$ cat config.mk
export PLATFORM = asap7
export DESIGN_NAME = spi_bubble_loader
export DESIGN_NICKNAME = d
export VERILOG_FILES = /design/src/rtl/spi_bubble_loader_pkg.sv /design/src/rtl/spi_bubble_loader_spi_bit_engine.sv /design/src/rtl/spi_bubble_loader.sv
export SDC_FILE = /design/constraint.sdc
export NUM_CORES = 1
export LEC_CHECK = 0
export ABC_CLOCK_PERIOD_IN_PS = 1085
export BUFFER_PORTS_ARGS = -buffer_cell BUFx2_ASAP7_75t_R
export CAP_MARGIN = 10
export CORE_UTILIZATION = 60
export CORNER = WC
export CTS_BUF_LIST = BUFx16f_ASAP7_75t_R
export CTS_CLUSTER_DIAMETER = 40
export DETAILED_ROUTE_END_ITERATION = 12
export PLACE_DENSITY = 0.75
export SLEW_MARGIN = 20
export SYNTH_ARGS = -nofsm -noshare
export SYNTH_HDL_FRONTEND = slang
export SYNTH_SLANG_ARGS = --single-unit
$ cat constraint.sdc
# times in ps, capacitances in fF
create_clock -name MCLK -period 1085 [get_ports MCLK]
set_input_delay 54.25 -clock MCLK [delete_from_list [all_inputs] [get_ports MCLK]]
set_output_delay 54.25 -clock MCLK [all_outputs]
set_load 2 [all_outputs]
$ cat src/rtl/spi_bubble_loader_pkg.sv
// spi_bubble_loader_pkg: opcodes, FSM states, boot page default and flash address packing
package spi_bubble_loader_pkg;
   localparam logic [7:0] OP_READ = 8'h03;
   localparam logic [7:0] OP_FASTREAD = 8'h0B;
   localparam logic [11:0] BOOT_PAGE_DEF = 12'h805;
   typedef enum logic [2:0] {IDLE, CMD, DUMMY, BOOT, MAP, LEAD, PAGE, FINISH} state_t;
   function automatic logic [23:0] flash_addr(input logic [23:0] img, input logic [23:0] page, input int page_w);
      return ((img << page_w) | page) << 7;
   endfunction
endpackage

$ cat src/rtl/spi_bubble_loader_spi_bit_engine.sv
// spi_bit_engine: mode-3 SPI shifter, MOSI changes on CLK fall, MISO captured on the edge raising CLK
module spi_bit_engine #(
   parameter int CLK_DIV = 2
) (
   input  logic        MCLK,
   input  logic        nRESET,
   input  logic        start,
   input  logic [5:0]  len,
   input  logic [39:0] tx,
   output logic        bit_valid,
   output logic        rx_bit,
   output logic        busy,
   output logic        CLK,
   output logic        MOSI,
   input  logic        MISO
);
   localparam int DW = $clog2(CLK_DIV + 1);
   logic [DW-1:0] div;
   logic [5:0] left;
   logic [39:0] sh;
   // half-period timer drives CLK; each rising edge samples one bit and counts it off
   always_ff @(posedge MCLK or negedge nRESET)
      if (!nRESET) begin
         busy <= 1'b0;
         CLK <= 1'b1;
         MOSI <= 1'b0;
         rx_bit <= 1'b0;
         bit_valid <= 1'b0;
         sh <= '0;
         left <= '0;
         div <= '0;
      end else begin
         bit_valid <= 1'b0;
         if (start && !busy) begin
            busy <= 1'b1;
            CLK <= 1'b0;
            MOSI <= tx[39];
            sh <= {tx[38:0], 1'b0};
            left <= len;
            div <= '0;
         end else if (busy) begin
            if (div == DW'(CLK_DIV - 1)) begin
               div <= '0;
               if (!CLK) begin
                  CLK <= 1'b1;
                  rx_bit <= MISO;
                  bit_valid <= 1'b1;
                  left <= left - 1'b1;
               end else if (left == 6'd0) busy <= 1'b0;
               else begin
                  CLK <= 1'b0;
                  MOSI <= sh[39];
                  sh <= {sh[38:0], 1'b0};
               end
            end else div <= div + 1'b1;
         end
      end
endmodule

$ cat src/rtl/spi_bubble_loader.sv
// spi_bubble_loader: loads bootloader, bad-loop map and map-expanded pages from SPI flash into the bubble buffer
// Build option SPI_FASTREAD_EN: FAST READ opcode with 8 dummy clocks after the address.
module spi_bubble_loader
   import spi_bubble_loader_pkg::*;
#(
   parameter int IMG_W = 3,
   parameter int PAGE_W = 12,
   parameter int NUM_PAGES = 2053,
   parameter logic [PAGE_W-1:0] BOOT_PAGE = PAGE_W'(BOOT_PAGE_DEF),
   parameter int BOOT_BITS = 2048,
   parameter int MAP_LEN = 584,
   parameter int LEAD_ZEROS = 6,
   parameter int GOOD_LOOPS = 518,
   parameter int CLK_DIV = 2,
   parameter int BUFADDR_W = 15
) (
   input  logic                 MCLK,
   input  logic                 nRESET,
   input  logic [IMG_W-1:0]     IMGNUM,
   input  logic                 REQ_BOOT,
   input  logic                 REQ_PAGE,
   input  logic [PAGE_W-1:0]    PAGENUM,
   output logic                 BUSY,
   output logic                 DONE,
   output logic                 ERR,
   output logic                 MAP_VALID,
   output logic [BUFADDR_W-1:0] BUFWADDR,
   output logic                 BUFWCLK,
   output logic                 BUFWDATA,
   output logic                 nCS,
   output logic                 CLK,
   output logic                 MOSI,
   input  logic                 MISO
);
`ifdef SPI_FASTREAD_EN
   localparam logic [7:0] OPCODE = OP_FASTREAD;
`else
   localparam logic [7:0] OPCODE = OP_READ;
`endif
   // depth rounded to whole nibbles so nibble-reversed writes stay in range
   localparam int MAP_DEPTH = (MAP_LEN + 15) / 16 * 16;
   localparam int PW = $clog2(MAP_DEPTH);
   localparam int CW = $clog2(BOOT_BITS + 1);
   localparam int GW = $clog2(GOOD_LOOPS + 1);
   state_t state;
   logic [1:0] wst;
   logic [CW-1:0] cnt;
   logic [PW-1:0] pos;
   logic [GW-1:0] good;
   logic boot;
   logic eng_start, eng_valid, eng_rx, eng_busy, eng_done, map_bit, need_flash, map_we;
   logic [5:0] eng_len;
   logic [39:0] eng_tx;
   logic map_ram [MAP_DEPTH];
   assign eng_done = !eng_start && !eng_busy;
   assign map_bit = map_ram[pos];
   assign need_flash = state == BOOT || state == MAP || (state == PAGE && map_bit);
   assign map_we = state == MAP && wst == 2'd3;
   spi_bit_engine #(.CLK_DIV(CLK_DIV)) u_eng (
      .MCLK(MCLK), .nRESET(nRESET), .start(eng_start), .len(eng_len), .tx(eng_tx),
      .bit_valid(eng_valid), .rx_bit(eng_rx), .busy(eng_busy), .CLK(CLK), .MOSI(MOSI), .MISO(MISO)
   );
   // map table captured nibble-reversed while the map streams past; never reset
   always_ff @(posedge MCLK)
      if (map_we) map_ram[{pos[PW-1:4], ~pos[3:0]}] <= BUFWDATA;
   // request handling, command phase, per-bit buffer write sequencing and completion
   always_ff @(posedge MCLK or negedge nRESET)
      if (!nRESET) begin
         state <= IDLE;
         wst <= '0;
         cnt <= '0;
         pos <= '0;
         good <= '0;
         boot <= 1'b0;
         eng_start <= 1'b0;
         eng_len <= '0;
         eng_tx <= '0;
         nCS <= 1'b1;
         BUSY <= 1'b0;
         DONE <= 1'b0;
         ERR <= 1'b0;
         MAP_VALID <= 1'b0;
         BUFWADDR <= '0;
         BUFWCLK <= 1'b0;
         BUFWDATA <= 1'b0;
      end else begin
         eng_start <= 1'b0;
         DONE <= 1'b0;
         ERR <= 1'b0;
         case (state)
            IDLE: if (REQ_BOOT || REQ_PAGE) begin
               if (!REQ_BOOT && (32'(PAGENUM) >= NUM_PAGES || !MAP_VALID)) ERR <= 1'b1;
               else begin
                  boot <= REQ_BOOT;
                  state <= CMD;
                  BUSY <= 1'b1;
                  nCS <= 1'b0;
                  BUFWADDR <= '0;
                  eng_start <= 1'b1;
                  eng_len <= 6'd32;
                  eng_tx <= {OPCODE, flash_addr(24'(IMGNUM), REQ_BOOT ? 24'(BOOT_PAGE) : 24'(PAGENUM), PAGE_W), 8'h00};
               end
            end
`ifdef SPI_FASTREAD_EN
            CMD: if (eng_done) begin
               state <= DUMMY;
               eng_start <= 1'b1;
               eng_len <= 6'd8;
               eng_tx <= '0;
            end
            DUMMY: if (eng_done) begin
               state <= boot ? BOOT : LEAD;
               eng_tx <= '0;
               cnt <= '0;
               pos <= '0;
               good <= '0;
               wst <= '0;
            end
`else
            CMD: if (eng_done) begin
               state <= boot ? BOOT : LEAD;
               eng_tx <= '0;
               cnt <= '0;
               pos <= '0;
               good <= '0;
               wst <= '0;
            end
`endif
            BOOT, MAP, LEAD, PAGE: case (wst)
               2'd0: if (!need_flash) begin
                  BUFWDATA <= 1'b0;
                  wst <= 2'd2;
               end else if (eng_done) begin
                  eng_start <= 1'b1;
                  eng_len <= 6'd1;
                  wst <= 2'd1;
               end
               2'd1: if (eng_valid) begin
                  BUFWDATA <= eng_rx;
                  wst <= 2'd2;
               end
               2'd2: begin
                  BUFWCLK <= 1'b1;
                  wst <= 2'd3;
               end
               default: begin
                  BUFWCLK <= 1'b0;
                  BUFWADDR <= BUFWADDR + 1'b1;
                  wst <= 2'd0;
                  if (state == BOOT) begin
                     cnt <= cnt + 1'b1;
                     if (cnt == CW'(BOOT_BITS - 1)) state <= MAP;
                  end else begin
                     pos <= pos + 1'b1;
                     if (state != MAP && map_bit) good <= good + 1'b1;
                     if (state == MAP && pos == PW'(MAP_LEN - 1)) begin
                        MAP_VALID <= 1'b1;
                        state <= FINISH;
                        nCS <= 1'b1;
                        cnt <= '0;
                     end else if (state == LEAD && map_bit && good == GW'(LEAD_ZEROS - 1)) state <= PAGE;
                     else if (pos == PW'(MAP_LEN - 1) || (state == PAGE && map_bit && good == GW'(GOOD_LOOPS - 1))) begin
                        state <= FINISH;
                        nCS <= 1'b1;
                        cnt <= '0;
                     end
                  end
               end
            endcase
            FINISH: if (cnt == CW'(CLK_DIV - 1)) begin
               DONE <= 1'b1;
               BUSY <= 1'b0;
               state <= IDLE;
            end else cnt <= cnt + 1'b1;
            default: state <= IDLE;
         endcase
      end
endmodule
# After elaboration in Yosys (flattened, before gate mapping)
# Memory sizes are Yosys's and may differ from the RTL's.
# Index checks and enable logic that the tools add are counted.
[totals] register_bits=160 ram_bits=592 out_inout_bits=24 n_memories=1
[memory_table] name="map_ram" words=592 width=1 read_ports=1 rd_clocked_by_memory_dff=0 write_ports=1 line_no="spi_bubble_loader.sv:54" text="logic map_ram [MAP_DEPTH];"
[op_classes] addsub=6 magnitude_cmp=1 eq_ne=39 n_mux=109 n_bitwise=8 n_reduce_logical=52
[ops] operator="two-way mux 40 bit" n=8
[ops] operator="two-way mux 12 bit" n=8
[ops] operator="one-hot mux 40 bit (2 select lines)" n=1
[ops] operator="two-way mux 10 bit" n=6
[ops] operator="two-way mux 6 bit" n=9
[ops] operator="two-way mux 15 bit" n=3
[ops] operator="two-way mux 1 bit" n=43
[ops] operator="one-hot mux 10 bit (2 select lines)" n=2
[ops] operator="one-hot mux 12 bit (3 select lines)" n=1
[ops] operator="AND reduction 4 bit" n=9
[ops] operator="two-way mux 3 bit" n=11
[ops] operator="one-hot mux 15 bit (2 select lines)" n=1
[ops] operator="!= test 2 bit (second input constant)" n=13
[ops] operator="adder 10 x 1 -> 10 bit (second input constant)" n=2
[ops] operator="== test 10 bit (second input constant)" n=2
[ops] operator="nonzero test 2 bit" n=8
[ops] operator="adder 15 x 1 -> 15 bit (second input constant)" n=1
[ops] operator="bitwise OR 15 x 12 -> 15 bit" n=1
[ops] operator="two-way mux 2 bit" n=7
[ops] operator="AND reduction 7 bit" n=2
[ops] operator="adder 12 x 1 -> 12 bit (second input constant)" n=1
[ops] operator="== test 12 x 1 -> 1 bit (second input constant)" n=1
[ops] operator="== test 12 x 11 -> 1 bit (second input constant)" n=1
[ops] operator="== test 3 bit (second input constant)" n=4
[ops] operator="34 further kinds" n=70

# Depth between registers and ports, before layout
# Gate-level depths: netlist of run 1.
[logic_depth] depth_word=10 mapped_depth=16

# Modules after synthesis
# Synthesis of run 1 repeated with hierarchy kept, for this count alone.
[hier_totals] hier_cells=4653 hier_area_um2=578.636
[modules_own_cells] module="spi_bubble_loader" instances=1 cells_per_inst=4366 area_each_um2=535.582
[modules_own_cells] module="spi_bit_engine" instances=1 cells_per_inst=287 area_each_um2=43.055

# Worst setup path before layout of run 1
# OpenSTA, ideal clock, no wires.
[synth_path] path_type="register -> register" start="reg pos[1]" end="reg good[6]" setup_time_ps=35.0 arrival_time_ps=751.1 required_ps=1050.0 path_slack_ps=298.9 stages_incl_launch_ff=16 n_path_buf=5 synth_period_minus_slack_ps=786.1 cell_sequence="DFFASRHQNx1 > BUFx12f > BUFx12f > BUFx3 > OA211x2 > OR3x1 > OA211x2 > OA33x2 > OR4x1 > AO22x1 > OR3x1 > BUFx3 > AOI21x1 > BUFx6f > OR4x1 > AND3x2"
[synth_via] elab_chain_len=4
[synth_rtl] item="start, declared" line_no="spi_bubble_loader.sv:48" text="logic [PW-1:0] pos;"
[synth_rtl] item="start signal, assigned" line_no="spi_bubble_loader.sv:154" text="pos <= pos + 1'b1;"
[synth_rtl] item="memory read (592 x 1 bit)"
[synth_rtl] item="logical AND 1 bit" line_no="spi_bubble_loader.sv:155" text="if (state != MAP && map_bit) good <= good + 1'b1;"
[synth_rtl] item="!= test 2 bit (no line)"
[synth_rtl] item="AND reduction 5 bit (no line)"
[synth_rtl] item="end signal, assigned" line_no="spi_bubble_loader.sv:155"
[synth_rtl] item="end, declared" line_no="spi_bubble_loader.sv:49" text="logic [GW-1:0] good;"
# No other way between the ends.
# A chain may end at the register's enable or synchronous reset.

# Final worst setup path of run 1
[layout_path] start="reg pos[1]" end="reg good[9]"
# Same word-level chain as after synthesis.

==> results of run 1 <==
## logic make-up after synthesis
group / Yosys count
buffers and inverters: 680
AOI/OAI and AO/OA: 1185
DFF: 708
and+or+nand+nor: 1928
xor gates and xnor gates: 11
other: 1
## state kept, by name, indices dropped and copies added (netlist names), 2 cells and up
register	count
eng_len	2
BUFWADDR	15
pos	10
u_eng.div	2
cnt	12
map_ram	592
wst	2
good	10
state	3
eng_tx	16
u_eng.left	6
u_eng.sh	24
## repair_timing
item | 4_1_cts | 5_1_grt
hold buffers | 38 | 0
setup buffers | 0 | 0
hold endpoints to repair | 80 | 0
## area by class of cell
| cell class | count | share of cell area (%) |
|---|---|---|
| clock buffer | 46 | 2.53 |
| clock inverter | 29 | 0.345 |
| inverter | 250 | 1.91 |
| multi-input combinational | 3124 | 51.8 |
| sequential | 708 | 37.2 |
| tap | 283 | 1.42 |
| tie | 116 | 0.871 |
| timing repair buffer | 232 | 4.00 |
## power groups by stage
stage                     sequential (mW)  clock, mW  combinational [mW]
after floorplan                     0.676          0               0.695
after global placement              0.689          0               0.791
after detailed placement            0.689          0               0.793
after CTS                           0.672      0.458               0.798
after global routing                0.674      0.475               0.840
final                               0.672      0.462               0.824
## worst max-delay path, stage by stage, from the launching register on
cell	delay, ps
DFFASRHQNx1	169
BUFx3	101
BUFx3	104
NAND2x1	26
OA211x2	57
OR3x1	46
OA211x2	57
OA33x2	63
OR4x1	63
AO22x1	52
OR3x1	87
AOI21x1	100
OR3x1	51
AND3x2	42
## metrics by stage
stage	cell area (sq um)	total power, mW	hold WS, ps
after floorplan	567	1.37	11.4
final	583	1.96	10.1
after detailed placement	556	1.48	81.4
after global placement	552	1.48	80.5
after CTS	576	1.93	0.766
after global routing	583	1.99	1.68
## layer usage
layer  vias to the layer above  GRT usage, %  part of all wire, %
M5                          31          3.66                  3.3
M3                        3636          34.1                   48
M6                           0         0.139                 0.28
M2                       23300          38.8                   33
M7                           -             0                    0
M1                       15200             -                    -
M4                         362          5.57                   15
## how the worst max path moves through the flow
stage	slack (ps)	endpoint	from	cells after the start
final	13	good[9]$_DFFE_PN0P_	pos[1]$_DFFE_PN0P_	13
after global routing	5	good[9]$_DFFE_PN0P_	pos[1]$_DFFE_PN0P_	13
after CTS	39	good[9]$_DFFE_PN0P_	pos[1]$_DFFE_PN0P_	13
after detailed placement	50	good[9]$_DFFE_PN0P_	pos[1]$_DFFE_PN0P_	13
after global placement	61	good[4]$_DFFE_PN0P_	pos[1]$_DFFE_PN0P_	13
after floorplan	299	good[6]$_DFFE_PN0P_	pos[1]$_DFFE_PN0P_	15
## placed cells by master (no fill, tap or decap), drive strengths merged, types with 16 or more instances in the layout
cell type,instances
AND3,679
OA21,661
NOR2,650
DFFHQN,592
NAND2,309
INV,279
BUF,278
OA211,154
DFFASRHQN,116
TIEHI,116
AND2,108
AO21,107
OR3,82
OAI21,80
AOI21,43
OR2,39
AO33,35
AND4,29
AO221,29
OR4,23
OAI22,16
==> impl_metrics.toml, run 1 <==
[min_path]
worstHoldStart = "PAGENUM[2]"
hp-class = "in2reg"
min_path_cells = 3
whs_endpoint = "eng_tx[17]$_DFFE_PN0P_"

[critical_path]
r2r.worst_path.cells = 13
r2r_start = "pos[1]$_DFFE_PN0P_"
r2r_end = "good[9]$_DFFE_PN0P_"
crit_path_end_kind = "flip-flop"
criticalPathCategory = "reg2reg"
start_kind = "flip-flop"
path_max_fanout = 37
rrSetupSlack_ps = 13
cp_data_arrival_time_ps = 1150
crit_required_ps = 1163

[routing]
post_drt_wl_per_cell_um = 3.25
antenna_left = 0
wirelength_mm = 15.6
drtIter0Drc = 1010
via_per_inst = 8.87
firstDrtPassIters = 4
drc = 0
num_vias = 42500
dr_wl_m3_mm = 7.53
m2_length_mm = 5.11
wl_m4_mm = 2.37

[synthesis]
synth-simple-area-share_pct = 30.2
synthTopCellsByCount = "AND3x1, OA21x2, NOR2x1"
yosysTopAreaCell = "DFFHQNx1"
synthXorXnorAreaFrac_pct = 0.314
ys.flop_type = "DFFHQNx1"
synthTopCellsByArea = "DFFHQNx1, OA21x2, AND3x1"
synth_comb_area_leader = "simple AND/OR/NAND/NOR gates"
synth_compound_area_share_pct = 23.1
syn-instance-count = 4513
synth_seq_area_share_pct = 38.5
synth_fa_ha_area_share_pct = 0
synthArstFlopShare_pct = 16.4
yosysTopAreaCellShare_pct = 30.7
yosys_warnings = 1
ys_seq_elements = 708
synth.cell_area_sq_um = 562
synth.most_common_cell = "AND3x1"
yosysUniqueCellTypes = 46
syn_avg_cell_area_sq_um = 0.125

[sta]
rsz0062_at_grt = "false"
fin_skew_ps = 13.2
min_period_ps = 1072
setup_ws_ps = 13.3
fmax_ghz = 0.933
finalMaxSlewViolations = 0
setup_tns_ps = 0
hold_viol_final = 0
max_slew_margin_pct = 15.5
fin_crit_sh_pct = 98.8
tightest_slew_ps = 270
setup_violations = 0

[floorplanning]
dieArea_sq_um = 1060
start_util_pct = 60.3
io-pin-count = 44
fp-row-count = 113
core_area_sq_um = 933
die_y_um = 32.6
die_x_um = 32.6

[place]
place_congestion = 0.632
io_buffers = 43
place_ws_ps = 50.1
dp_hpwl_mm = 9.78
place_inst = 4625

[final_layout]
multi_input_area_sq_um = 302
fin_nets = 4493
layout-drive-gt1-share_pct = 30.0
stdcell_count = 4788
final_util_pct = 62.5
seqCellArea_sq_um = 217
num_antenna_cells = 0
area_delta_synth_final_pct = 3.59
fillers = 4971

[global_route]
grt.overflow.total = 0
grt_pass1_wl_mm = 22.2
grt_max_degree = 102
grt_pass1_vias = 35400
track_usage_pct = 16.8

[status]
status = "completed"

[clock_network]
cts_buffer_depth = 3
clkTransAtPathRegs_ps = 23
cts_root_buf = "BUFx16f"
clock_sinks = 708
htree_num_levels = 2
clk_latency_ps = 118
cts-buffers-inserted = 41
cts_tree = "built"

[pwr]
vdd_drop_max_mv = 2.40
clockPowerShare_pct = 23.6
power.density_nw_per_um2 = 3360
switching_share_pct = 39.4
combPwrFrac_pct = 42.1
intPower_mw = 1.18
leakage_nw = 7600
p_seq_share_pct = 34.3
power_switching_mw = 0.772

[run]
cap_viol_max_count = 0
(Power assumes the default switching activity.)
==> run 2, diff against run 1 <==
CTS_BUF_LIST = BUFx8_ASAP7_75t_R   (was BUFx16f_ASAP7_75t_R)
RECOVER_POWER = 25   (was default)
==> run 2 against run 1 <==
The run now ends with max-slew violations unresolved. Register-to-register slack improved by 5 ps. Combinational power is essentially flat. Clock skew rose by 1.3 ps. Cell area is 1.1% higher. Sequential share of layout area shrank 0.40 points. Power rose by 2.6%. Hold slack gained 2.4 ps.
==> impl_metrics.toml, run 2 (synthesized netlist as in run 1, its figures left out) <==
[clock_network]
clk_latency_ps = 142
cts_setup_buffers = 0
cts-buffers-inserted = 88
cts_tree = "built"
cts_buffer_depth = 3
clock_sinks = 708
clkTransAtPathRegs_ps = 23
htree_num_levels = 3
holdBufCountCts = 57
cts_root_buf = "BUFx8"

[pwr]
power_switching_mw = 0.768
power.density_nw_per_um2 = 3410
combPwrFrac_pct = 41.1
clockPowerShare_pct = 25.4
finalPower_mw = 2.01
p_seq_share_pct = 33.5
vdd_drop_max_mv = 2.53
leakage_nw = 7680
switching_share_pct = 38.3
intPower_mw = 1.23

[critical_path]
path_max_fanout = 37
criticalPathCategory = "reg2reg"
r2r.worst_path.cells = 13
rrSetupSlack_ps = 18
start_kind = "flip-flop"
r2r_start = "pos[1]$_DFFE_PN0P_"
crit_required_ps = 1187
r2r_end = "good[4]$_DFFE_PN0P_"
crit_path_end_kind = "flip-flop"
cp_data_arrival_time_ps = 1169

[place]
place_congestion = 0.632
dpl_cell_area_sq_um = 556
io_buffers = 43
dp_hpwl_mm = 9.78
place_ws_ps = 50.1

[floorplanning]
dieArea_sq_um = 1060
start_util_pct = 60.3
fp-row-count = 113
die_x_um = 32.6
io-pin-count = 44
die_y_um = 32.6
core_area_sq_um = 933

[routing]
via_per_inst = 8.81
firstDrtPassIters = 5
drtIter0Drc = 905
num_vias = 43000
wirelength_mm = 15.6
dr_wl_m3_mm = 7.47
antenna_left = 0
drc = 0
post_drt_wl_per_cell_um = 3.20
wl_m4_mm = 2.42
m2_length_mm = 5.14

[sta]
min_period_ps = 1067
finalMaxSlewViolations = 118
setup_ws_ps = 17.9
max_slew_margin_pct = -29.8
fin_skew_ps = 14.5
setup_tns_ps = 0
tightest_slew_ps = 415
setup_violations = 0
fin_crit_sh_pct = 98.3
rsz0062_at_grt = "false"
hold_viol_final = 0
fmax_ghz = 0.937

[global_route]
grt_pass1_vias = 35900
grt_max_degree = 102
track_usage_pct = 16.9
grt.overflow.total = 0
grt_pass1_wl_mm = 22.3

[final_layout]
num_antenna_cells = 0
seqCellArea_sq_um = 217
layout_commonest_cell = "AND3x1"
largest_reg_flops = 592
multi_input_area_sq_um = 302
area_delta_synth_final_pct = 4.73
fin_nets = 4560
layout_common_cells = "AND3x1, OA21x2, NOR2x1, DFFHQNx1, NAND2x1"
final_area_sq_um = 589
fillers = 4930
layout-drive-gt1-share_pct = 30.9

[status]
violations = "max-slew violations"
status = "finished, violations left"

[min_path]
whs_endpoint = "boot$_DFFE_PN0P_"
worstHoldStart = "REQ_BOOT"
hp-class = "in2reg"
min_path_cells = 5

[run]
cap_viol_max_count = 0
==> run 2: area by class of cell <==
class,instances,area share [%]
tie,116,0.861
clock inverter,37,0.307
inverter,250,1.89
timing repair buffer,252,4.14
multi-input combinational,3124,51.2
clock buffer,116,3.45
tap,283,1.40
sequential,708,36.8
==> run 2: per-layer routing <==
layer | global-route usage, % | vias up | share of wire (%)
M7 | 0 | - | 0
M6 | 0.225 | 0 | 0.26
M5 | 3.77 | 28 | 3.6
M4 | 5.86 | 473 | 15
M3 | 34.0 | 3771 | 48
M2 | 39.1 | 23400 | 33
M1 | - | 15400 | -
==> run 2: worst max-delay path, stage by stage (launching register included) <==
cell         delay (ps)
DFFASRHQNx1         170
BUFx3               100
BUFx3               105
NAND2x1              26
OA211x2              57
OR3x1                45
OA211x2              58
OA33x2               63
OR4x1                63
AO22x1               52
OR3x1                85
AOI21x1              99
OR3x1                50
AND3x2               40
==> run 2: per-stage QoR <==
step	util, %	cells	hold WS [ps]
floorplan	-	4628	11.4
global placement	59.2	4590	80.5
detailed placement	59.6	4625	81.4
CTS	62.5	4835	2.13
global route	63.2	4886	5.29
finish	63.2	4886	12.5
==> run 2: power groups by stage <==
stage,registers [mW],clock network (mW),logic (mW)
after floorplan,0.676,0,0.695
after global placement,0.689,0,0.791
after detailed placement,0.689,0,0.793
after CTS,0.671,0.507,0.801
after global routing,0.674,0.527,0.842
final,0.672,0.510,0.825
==> run 2: worst max-delay path by stage <==
stage	startpoint	end	cells after the start
after global routing	pos[1]$_DFFE_PN0P_	good[4]$_DFFE_PN0P_	13
after floorplan	pos[1]$_DFFE_PN0P_	good[6]$_DFFE_PN0P_	15
final	pos[1]$_DFFE_PN0P_	good[4]$_DFFE_PN0P_	13
after global placement	pos[1]$_DFFE_PN0P_	good[4]$_DFFE_PN0P_	13
after CTS	pos[1]$_DFFE_PN0P_	good[4]$_DFFE_PN0P_	13
after detailed placement	pos[1]$_DFFE_PN0P_	good[9]$_DFFE_PN0P_	13
==> run 3, diff against run 2 <==
ABC_CLOCK_PERIOD_IN_PS = 1350   (was 1085)
clock period = 1350 ps   (was 1085 ps; I/O delays follow)
==> run 3 against run 2 <==
The flow still finishes with violations (max-slew violations). Non-clock buffer count is 8 lower. Routed wire length is 0.58% higher. Setup slack better by 160 ps. Global-route usage is 0.14 points higher. First-iteration DRC count is 31% higher. Cell count hardly changed. Cell area hardly changed. Maximum frequency is 9.1% lower. Combinational power is 19% lower. Critical path type unchanged.
==> impl_metrics.toml, run 3 (synthesized netlist as in run 1, its figures left out) <==
[global_route]
track_usage_pct = 17.1
grt.overflow.total = 0
grt_max_degree = 117
grt_pass1_wl_mm = 22.4
grt_pass1_vias = 35800

[clock_network]
cts-buffers-inserted = 89
cts_buffer_depth = 3
clk_latency_ps = 142
cts_root_buf = "BUFx8"
holdBufCountCts = 42
clkTransAtPathRegs_ps = 23
htree_num_levels = 3
clock_sinks = 708
cts_tree = "built"
cts_setup_buffers = 0

[critical_path]
crit_buf_inv = 4
crit_path_end_kind = "flip-flop"
crit_chain = "BUFx6f -> BUFx24 -> BUFx16f -> BUFx5 -> OR2x2 -> OAI21x1 -> AO21x1 -> AO21x1 -> OA33x2 -> OR4x1 -> AO22x1 -> OR3x1 -> AOI21x1 -> OR3x1 -> AND3x2"
crit_required_ps = 1452
crit_slowest_cell = "BUFx5"
critPathTopFamily = "simple AND/OR/NAND/NOR gates"
start_kind = "flip-flop"
critPathMaxStageDelay_ps = 132
criticalPathCategory = "reg2reg"
cp_data_arrival_time_ps = 1276
path_max_fanout = 75

[place]
dp_hpwl_mm = 9.80
io_buffers = 43
place_congestion = 0.655

[sta]
setup_tns_ps = 0
fin_skew_ps = 12.7
tightest_slew_ps = 563
setup_violations = 0
whs_ps = 12.6
min_period_ps = 1174
fmax_ghz = 0.851
finalMaxSlewViolations = 289
max_slew_margin_pct = -76.0
hold_viol_final = 0
fin_crit_sh_pct = 87.0
rsz0062_at_grt = "false"

[pwr]
power_switching_mw = 0.620
vdd_drop_max_mv = 1.73
combPwrFrac_pct = 41.3
intPower_mw = 0.981
power.density_nw_per_um2 = 2730
leakage_nw = 7730
p_seq_share_pct = 33.7
switching_share_pct = 38.5
clockPowerShare_pct = 25.0

[routing]
firstDrtPassIters = 5
post_drt_wl_per_cell_um = 3.22
antenna_left = 0
num_vias = 42800
via_per_inst = 8.77
wirelength_mm = 15.7
drc = 0
drtIter0Drc = 1182

[final_layout]
num_antenna_cells = 0
layout-drive-gt1-share_pct = 30.7
area_delta_synth_final_pct = 4.82
layout_common_cells = "AND3x1, OA21x2, NOR2x1, DFFHQNx1, NAND2x1"
largest_reg_flops = 592
fillers = 4978
layout_commonest_cell = "AND3x1"
fin_nets = 4553

[min_path]
hp-class = "in2reg"

[floorplanning]
io-pin-count = 44
fp-row-count = 113
start_util_pct = 60.3
core_area_sq_um = 933
die_y_um = 32.6
dieArea_sq_um = 1060
die_x_um = 32.6

[status]
status = "finished, violations left"
violations = "max-slew violations"

[run]
cap_viol_max_count = 0
==> run 3: cell types whose count changed in the layout (fill, tap and decap cells not counted), sizes merged <==
cell,before,now
BUF,368,353
INV,287,299
==> run 3: final timing paths <==
check                                    startpoint  slack, ps  cells after the start                       end
max in group asynchronous                    nRESET       1037                      4           nCS$_DFFE_PN1P_
min in group asynchronous                    nRESET         77                      4  u_eng.sh[36]$_DFFE_PN0P_
max                              pos[1]$_DFFE_PN0P_        176                     15       good[4]$_DFFE_PN0P_
min                                      PAGENUM[9]         13                      4    eng_tx[24]$_DFFE_PN0P_
min reg2reg                u_eng.sh[35]$_DFFE_PN0P_         80                      1  u_eng.sh[35]$_DFFE_PN0P_
max reg2reg                      pos[1]$_DFFE_PN0P_        176                     15       good[4]$_DFFE_PN0P_
==> run 3: tightest hold or removal path, stage by stage <==
cell and delay (ps):
BUFx2 23, BUFx2 28, BUFx2 27, AO22x1 28
==> run 3: per-layer routing <==
| metal | vias up | GRT usage [%] | wire length (um) |
|---|---|---|---|
| M7 | - | 0.171 | 18 |
| M6 | 6 | 0 | 33 |
| M5 | 28 | 4.62 | 630 |
| M4 | 471 | 6.54 | 2440 |
| M3 | 3822 | 34.1 | 7510 |
| M2 | 23100 | 38.4 | 5090 |
| M1 | 15400 | - | - |
==> run 3: power by group through the flow <==
| stage | clock [mW] | combinational [mW] | sequential [mW] |
|---|---|---|---|
| detailed placement | 0 | 0.633 | 0.556 |
| floorplan | 0 | 0.560 | 0.543 |
| global placement | 0 | 0.629 | 0.556 |
| global route | 0.418 | 0.679 | 0.543 |
| CTS | 0.400 | 0.637 | 0.541 |
| finish | 0.402 | 0.665 | 0.542 |
==> run 3: metrics by stage <==
stage | power [mW] | setup WS, ps | util (%) | instance area [sq um] | std cells
6_report | 1.61 | 176 | 63.2 | 590 | 4883
5_1_grt | 1.64 | 166 | 63.2 | 590 | 4883
4_1_cts | 1.58 | 236 | 62.3 | 581 | 4824
3_5_place_dp | 1.19 | 246 | 59.7 | 556 | 4624
3_3_place_gp | 1.18 | 241 | 59.1 | 551 | 4585
2_1_floorplan | 1.10 | 564 | - | 567 | 4628
==> run 3: cell type report <==
cell class / count / area, sq um / share of cell area (%)
tie cells: 116 / 5.07 / 0.861
clock inverters: 49 / 2.54 / 0.430
repair buffers: 244 / 25.4 / 4.30
flip-flops and latches: 708 / 217 / 36.7
clock buffers: 109 / 19.1 / 3.23
multi-input cells: 3124 / 302 / 51.1
inverters: 250 / 11.1 / 1.88
well taps: 283 / 8.25 / 1.40
